--- config.mk ---
export PLATFORM = ihp-sg13g2
export DESIGN_NAME = morse_play_ctrl
export DESIGN_NICKNAME = d
export VERILOG_FILES = /design/src/rtl/morse_play_ctrl.sv
export SDC_FILE = /design/constraint.sdc
export NUM_CORES = 1
export LEC_CHECK = 0
export ABC_CLOCK_PERIOD_IN_PS = 1450
export BUFFER_PORTS_ARGS = -buffer_cell sg13g2_buf_2
export CAP_MARGIN = 10
export CORE_MARGIN = 22
export CORE_UTILIZATION = 55
export CTS_CLUSTER_DIAMETER = 200
export DETAILED_ROUTE_END_ITERATION = 6
export PLACE_DENSITY_LB_ADDON = 0.2
export RECOVER_POWER = 25
export SETUP_SLACK_MARGIN = 0.15
export SKIP_CTS_REPAIR_TIMING = 1
export SLEW_MARGIN = 20
export SYNTH_ARGS = -nofsm -noshare
export SYNTH_HDL_FRONTEND = slang
export SYNTH_SLANG_ARGS = --single-unit
--- constraint.sdc ---
create_clock -name clk -period 1.45 [get_ports clk]
set_input_delay 0.0725 -clock clk [delete_from_list [all_inputs] [get_ports clk]]
set_output_delay 0.0725 -clock clk [all_outputs]
set_load 0.03 [all_outputs]
--- src/rtl/morse_play_ctrl.sv ---
// Plays a fixed Morse message on the LED. Slow and fast button releases share a
// single player. A request that arrives while a run is in progress is queued one deep.
module morse_play_ctrl #(
  parameter int unsigned SLOW_UNIT = 50000000,
  parameter int unsigned FAST_UNIT = 12500000,
  parameter int unsigned MSG_LEN = 8,
  parameter logic [MSG_LEN-1:0] MSG_PATTERN = '0
) (
  input  logic clk,
  input  logic rst_n,
  input  logic slow_button,
  input  logic fast_button,
  output logic LED,
  output logic busy,
  output logic rate_sel,
  output logic done
);

  localparam int unsigned MAX_UNIT = (SLOW_UNIT > FAST_UNIT) ? SLOW_UNIT : FAST_UNIT;
  localparam int unsigned CNT_W = $clog2(64'(3) * 64'(MAX_UNIT) + 64'(1));
  localparam int unsigned IDX_W = (MSG_LEN > 1) ? $clog2(MSG_LEN) : 1;

  localparam logic [CNT_W-1:0] SLOW_1 = CNT_W'(SLOW_UNIT - 1);
  localparam logic [CNT_W-1:0] SLOW_3 = CNT_W'(3 * SLOW_UNIT - 1);
  localparam logic [CNT_W-1:0] FAST_1 = CNT_W'(FAST_UNIT - 1);
  localparam logic [CNT_W-1:0] FAST_3 = CNT_W'(3 * FAST_UNIT - 1);
  localparam logic [IDX_W-1:0] LAST_IDX = IDX_W'(MSG_LEN - 1);

  typedef enum logic [1:0] {IDLE, MARK, SPACE, TAIL} state_t;

  state_t           state, state_d;
  logic [CNT_W-1:0] cnt, cnt_d;
  logic [IDX_W-1:0] idx, idx_d;
  logic             rate_d;
  logic             pending, pend_d;
  logic             pending_fast, pend_fast_d;
  logic             slow_ff, fast_ff;
  logic             req_slow, req_fast;
  logic             req_any;
  logic             done_d;
  logic             start, start_fast;

  // The counter is loaded with (duration - 1) and counts down to zero.
  function automatic logic [CNT_W-1:0] unit1(input logic fast);
    return fast ? FAST_1 : SLOW_1;
  endfunction

  function automatic logic [CNT_W-1:0] unit3(input logic fast);
    return fast ? FAST_3 : SLOW_3;
  endfunction

  // A request is a one-cycle pulse on the button release (1 -> 0).
  always_ff @(posedge clk or negedge rst_n) begin
    if (!rst_n) begin
      slow_ff  <= 1'b0;
      fast_ff  <= 1'b0;
      req_slow <= 1'b0;
      req_fast <= 1'b0;
    end else begin
      slow_ff  <= slow_button;
      fast_ff  <= fast_button;
      req_slow <= slow_ff & ~slow_button;
      req_fast <= fast_ff & ~fast_button;
    end
  end

  assign req_any = req_slow | req_fast;

  always_ff @(posedge clk or negedge rst_n) begin
    if (!rst_n) begin
      state        <= IDLE;
      cnt          <= '0;
      idx          <= '0;
      rate_sel     <= 1'b0;
      pending      <= 1'b0;
      pending_fast <= 1'b0;
      LED          <= 1'b0;
      busy         <= 1'b0;
      done         <= 1'b0;
    end else begin
      state        <= state_d;
      cnt          <= cnt_d;
      idx          <= idx_d;
      rate_sel     <= rate_d;
      pending      <= pend_d;
      pending_fast <= pend_fast_d;
      LED          <= (state_d == MARK);
      busy         <= (state_d != IDLE);
      done         <= done_d;
    end
  end

  always_comb begin
    state_d     = state;
    cnt_d       = cnt;
    idx_d       = idx;
    rate_d      = rate_sel;
    pend_d      = pending;
    pend_fast_d = pending_fast;
    done_d      = 1'b0;
    start       = 1'b0;
    start_fast  = 1'b0;

    // Requests during a run collapse into one pending entry; fast is sticky.
    if (state != IDLE && req_any) begin
      pend_d      = 1'b1;
      pend_fast_d = pending_fast | req_fast;
    end

    case (state)
      IDLE: begin
        if (req_any) begin
          start      = 1'b1;
          start_fast = req_fast;
        end
      end
      MARK: begin
        if (cnt == '0) begin
          if (idx == LAST_IDX) begin
            state_d = TAIL;
            cnt_d   = unit3(rate_sel);
          end else begin
            state_d = SPACE;
            cnt_d   = unit1(rate_sel);
          end
        end else begin
          cnt_d = cnt - CNT_W'(1);
        end
      end
      SPACE: begin
        if (cnt == '0) begin
          idx_d   = idx + IDX_W'(1);
          state_d = MARK;
          cnt_d   = MSG_PATTERN[idx_d] ? unit3(rate_sel) : unit1(rate_sel);
        end else begin
          cnt_d = cnt - CNT_W'(1);
        end
      end
      TAIL: begin
        if (cnt == '0) begin
          done_d = 1'b1;
          // pend_d already includes a request that arrives in this final cycle.
          if (pend_d) begin
            start      = 1'b1;
            start_fast = pend_fast_d;
          end else begin
            state_d = IDLE;
          end
        end else begin
          cnt_d = cnt - CNT_W'(1);
        end
      end
      default: state_d = IDLE;
    endcase

    if (start) begin
      state_d     = MARK;
      idx_d       = '0;
      rate_d      = start_fast;
      cnt_d       = MSG_PATTERN[0] ? unit3(start_fast) : unit1(start_fast);
      pend_d      = 1'b0;
      pend_fast_d = 1'b0;
    end
  end

endmodule
# [Yosys cells after proc, flatten, opt, wreduce, memory -nomap -nowiden]
# Memory sizes are Yosys's and may differ from the RTL's.
# Cells that the tools add are included.
[classes] n_addsub=2 bitwise_logic=6 reduce_logical=10 n_eq_ne=6 order_cmp=1 mux=35
[ops] op="28-bit two-way mux" count=7
[ops] op="28-bit one-hot mux with 3 select lines" count=1
[ops] op="26-bit two-way mux" count=2
[ops] op="28-bit logical NOT" count=1
[ops] op="28-bit by 1-bit subtractor with 28-bit output (second input constant)" count=1
[ops] op="1-bit two-way mux" count=14
[ops] op="2-bit two-way mux" count=5
[ops] op="3-bit two-way mux" count=3
[ops] op="2-bit nonzero test" count=4
[ops] op="2-bit one-hot mux with 3 select lines" count=1
[ops] op="2-bit by 1-bit equality test with 1-bit output (second input constant)" count=2
[ops] op="2-bit equality test (second input constant)" count=2
[ops] op="3-bit by 4-bit < comparator with 1-bit output (second input constant)" count=1
[ops] op="1-bit one-hot mux with 2 select lines" count=2
[ops] op="2-bit AND reduction" count=2
[ops] op="4-bit nonzero test" count=1
[ops] op="3-bit by 1-bit adder with 3-bit output (second input constant)" count=1
[ops] op="3-bit equality test (second input constant)" count=1
[ops] op="3-bit != test (second input constant)" count=1
[ops] op="1-bit bitwise AND" count=2
[ops] op="2-bit logical NOT" count=1
[ops] op="1-bit inverter" count=2
[ops] op="1-bit bitwise OR" count=2
[ops] op="1-bit logical AND" count=1
[word_totals] memories=1 input_bits=4 mem_bits_ro=8 elab_cells=74 reg_bits=43
[memory_table] memory="(name not given)" depth=8 word_bits=1 rd=1 rd_clocked_by_memory_dff=0 write_ports=0 line="134" source="cnt_d = MSG_PATTERN[idx_d] ? unit3(rate_sel) : unit1(rate_sel);"

# [Depth between registers and ports, before layout]
[logic_depth] ltp_word=8 depth_mapped=9 depth_no_buf=7

# [Least setup slack after synthesis]
# No wires, ideal clock.
[synth_timing] kind="register to register" startpoint="register cnt[8]" endpoint="register idx[1]" path_stages_with_launch=8 arrival_ps=1269 path_slack_ps=60 setup_time_ps=120 n_path_buf=1 t_required_ps=1330 path_cell_list="dfrbpq_1 nor4_2 nand2_1 nor4_2 buf_8 nand3_1 xor2_1 nor2_2"
[synth_between] elab_chain_len=5 elab_cells_between_ends=7 cone_classes="3 x mux; 4 x reduce/logical"
[synth_lines] item="start: declaration" line="32" source="logic [CNT_W-1:0] cnt, cnt_d;"
[synth_lines] item="start signal: assignment" line="82" source="cnt <= cnt_d;"
[synth_lines] item="28-bit logical NOT *" line="131, 140"
[synth_lines] item="1-bit two-way mux" line="140" source="if (cnt == '0) begin"
[synth_lines] item="1-bit one-hot mux with 2 select lines" line="110" source="case (state)"
[synth_lines] item="2-bit nonzero test (no source line)"
[synth_lines] item="2-bit AND reduction (no source line)"
[synth_lines] item="end signal: assignment" line="83" source="idx <= idx_d;"
[synth_lines] item="end: declaration" line="33" source="logic [IDX_W-1:0] idx, idx_d;"
# Every way passes the cells marked *; elsewhere a longest branch is shown, timed or not.
# A chain may end at the register's enable or synchronous reset.

# [Worst setup path in the final report]
[layout_timing] startpoint="register cnt[11]" endpoint="register cnt[1]"
[layout_between] elab_chain_len=5 elab_cells_between_ends=10 cone_classes="1 x eq/ne; 6 x mux; 3 x reduce/logical"
[layout_lines] item="28-bit logical NOT *" line="118, 131, 140"
[layout_lines] item="1-bit two-way mux" line="140"
[layout_lines] item="1-bit one-hot mux with 2 select lines" line="110"
[layout_lines] item="3-bit != test (no source line) / 4-bit nonzero test (equally long branches)"
[layout_lines] item="2-bit AND reduction (no source line)"
# Marks and branches as above.

==> qor.txt <==
Port bufs = 7
Power Dens Cells = 594 nW/um^2
Critical path's top delay family = simple AND/OR/NAND/NOR gates
DR vias = 2,376
Num CTS Buffers = 9
Full die area = 17,600 um^2
Mapped Area = 4310 um^2
Syn Nets = 280
Max reg flops = 28
Period utilisation layout = 0.999
CTS tree = built
Num Clock Sinks = 43
Slowest cell delay on critical path = 0.23 ns
DP HPWL = 6260 um
Routed WL = 8550 um
Top-count cell post-synth = dfrbpq_1
DP Cell Count = 337
Yosys top cell area share = 0.489
Post-layout min period = 1.45 ns
Crit path from = cnt[11]
Status = finished clean
Std-Cell Rows = 23
Global-route wire length before repair = 13,000 um
Setup-failing EPs final = 0
Synth area leader = dfrbpq_1
Clock Skew = 0.00799 ns
Clk slew on worst S/H paths = 0.05 ns
Drt first-iter violations = 123
Total GRT Usage = 0.0663
Share of cells above drive strength 1 = 0.184
Max-fanout violation count = 0
WL per Instance = 23.1 um
Crit path cell chain = nor4_2, nand3_1, or3_1, o21ai_1, buf_2, buf_8, or3_1, nand3_1
Worst-margin pin slew = 0.248 ns
Routed vias/inst = 6.42
Crit path required time = 1.56 ns
Crit path depth = 8
H-tree levels = 3
Largest net degree at the start of global routing = 9
Commonest cells in the netlist = dfrbpq_1 (43), o21ai_1 (29), nand2_1 (24)
Layout area overhead = 22.3%
# fillers = 388
Antenna violations before repair = 0
Top Ports = 8
Ant. Diodes = 0
Synth unique cells = 34
Main flop type after synthesis = dfrbpq_1
Relative slew slack = 0.901
Clk Tree Root Cell = buf_4
Tap Count = 0
R2R depth = 8
Startpoint types = flop
Drt pass-1 iters = 5
Post-layout util = 0.686
Total grt overflow = 0
Post-route insts no fill = 370
Reg2Reg Setup Slack = 0.002 ns
HP Class = primary input to asynchronous set/reset pin
Area contributors post-synth = dfrbpq_1 (49%), o21ai_1 (6.1%), nand3_1 (4.6%), nand2_1 (4.0%), nor2_1 (3.9%)
Starting Density = 0.561
Die H = 133 um
Placement Setup Slack = -0.0340 ns
Slowest stage cell on the critical path = nor4_2
Post-synthesis register bit count = 43
Post-route setup slack = 0.00188 ns
RSZ-0062 raised after global routing = yes
Critical Path End Type = flop
P_leak = 179 nW
Fmax = 691 MHz
Remaining DRCs = 0
Max FO, Critical Path = 7
Vias in the first global route = 2,197
Slew Viols, Final = 0
Post-Synthesis Cells = 276
CP Capture Point = cnt[1]
Hold Vio Cnt, Final = 0
CTS Buffer Depth = 2
Max Cap Viol = 0
Crit path kind = flop to flop
WP data arrival = 1.56 ns
GPL Wtd Cong = 0.482
Die Width = 133 um
Worst-Skew Late Latency = 0.24 ns
Yosys Warn Count = 1
Nets = 369
Critical R2R Launch = cnt[11]
Antenna viol nets, final = 0
Most flop-heavy register = cnt
Buf+Inv Stages, Crit Path = 2
R2R Path End = cnt[1]
Mean post-synth cell area = 15.6 um^2
Core area = 7680 um^2
Largest regs = cnt x28, idx x3, state x2
Sequential area share after synthesis = 0.489
Maximum vdd drop = 4.21 mV
[how the worst min path moves through the flow]
stage / end / slack (ns) / from
after floorplan: fast_ff / 0.10 / fast_button
after CTS: fast_ff / -0.08 / fast_button
final: idx[2] / 0.08 / rst_n
after global placement: fast_ff / 0.17 / fast_button
after global routing: idx[2] / 0.07 / rst_n
after detailed placement: slow_ff / 0.17 / slow_button
[per-layer routing]
layer,up-vias,routed length [um],share of wire,track usage
Metal3,87,3700,0.43,0.101
Metal2,1100,4400,0.52,0.173
Metal4,0,447,0.052,0
Metal1,1189,-,-,-
Metal5,-,0,0,0
[cells in the final DEF, fill, tap and decap left out, drive strengths merged]
cell type,instances
a21o,9
o21ai,29
nor2,24
nand2b,11
dlygate4sd3,2
nor4,9
xor2,6
or3,3
nand3,22
nor3,14
xnor2,2
nand3b,1
a22oi,8
inv,20
nand4,5
buf,95
a21oi,18
nand2,25
or2,6
a221oi,1
and3,1
mux2,1
nor2b,9
dfrbpq,43
or4,2
and2,4
[area by class of cell]
class,count,area (um^2),area share
clock buffer,11,145,0.0275
clock inverter,5,27.2,0.00517
inverter,15,88.9,0.0169
multi-input combinational,210,2140,0.407
sequential,43,2110,0.401
timing repair buffer,86,751,0.143
[per-stage QoR]
step / power, mW / cell area (um^2) / hold slack, ns / setup TNS, ns
5_1_grt: 3.27 / 5270 / 0.0712 / -0.535
4_1_cts: 3.10 / 4960 / -0.0804 / -0.259
3_5_place_dp: 2.57 / 4790 / 0.171 / -0.112
3_3_place_gp: 2.55 / 4790 / 0.170 / -0.0344
2_1_floorplan: 2.37 / 4320 / 0.105 / 0
6_report: 3.13 / 5270 / 0.0815 / 0
[kinds of logic after synthesis]
logic type	share of synthesized area
AOI/OAI and AO/OA	0.150
xor gates and xnor gates	0.0269
buffers and inverters	0.0392
DFF	0.489
muxes	0.00421
and+or+nand+nor	0.291
[where the power goes]
part	internal [mW]	switching, mW
clock	0.254	0.276
sequential	1.93	0.133
combinational	0.249	0.284
Note: power is estimated with default switching activity, not from simulation.
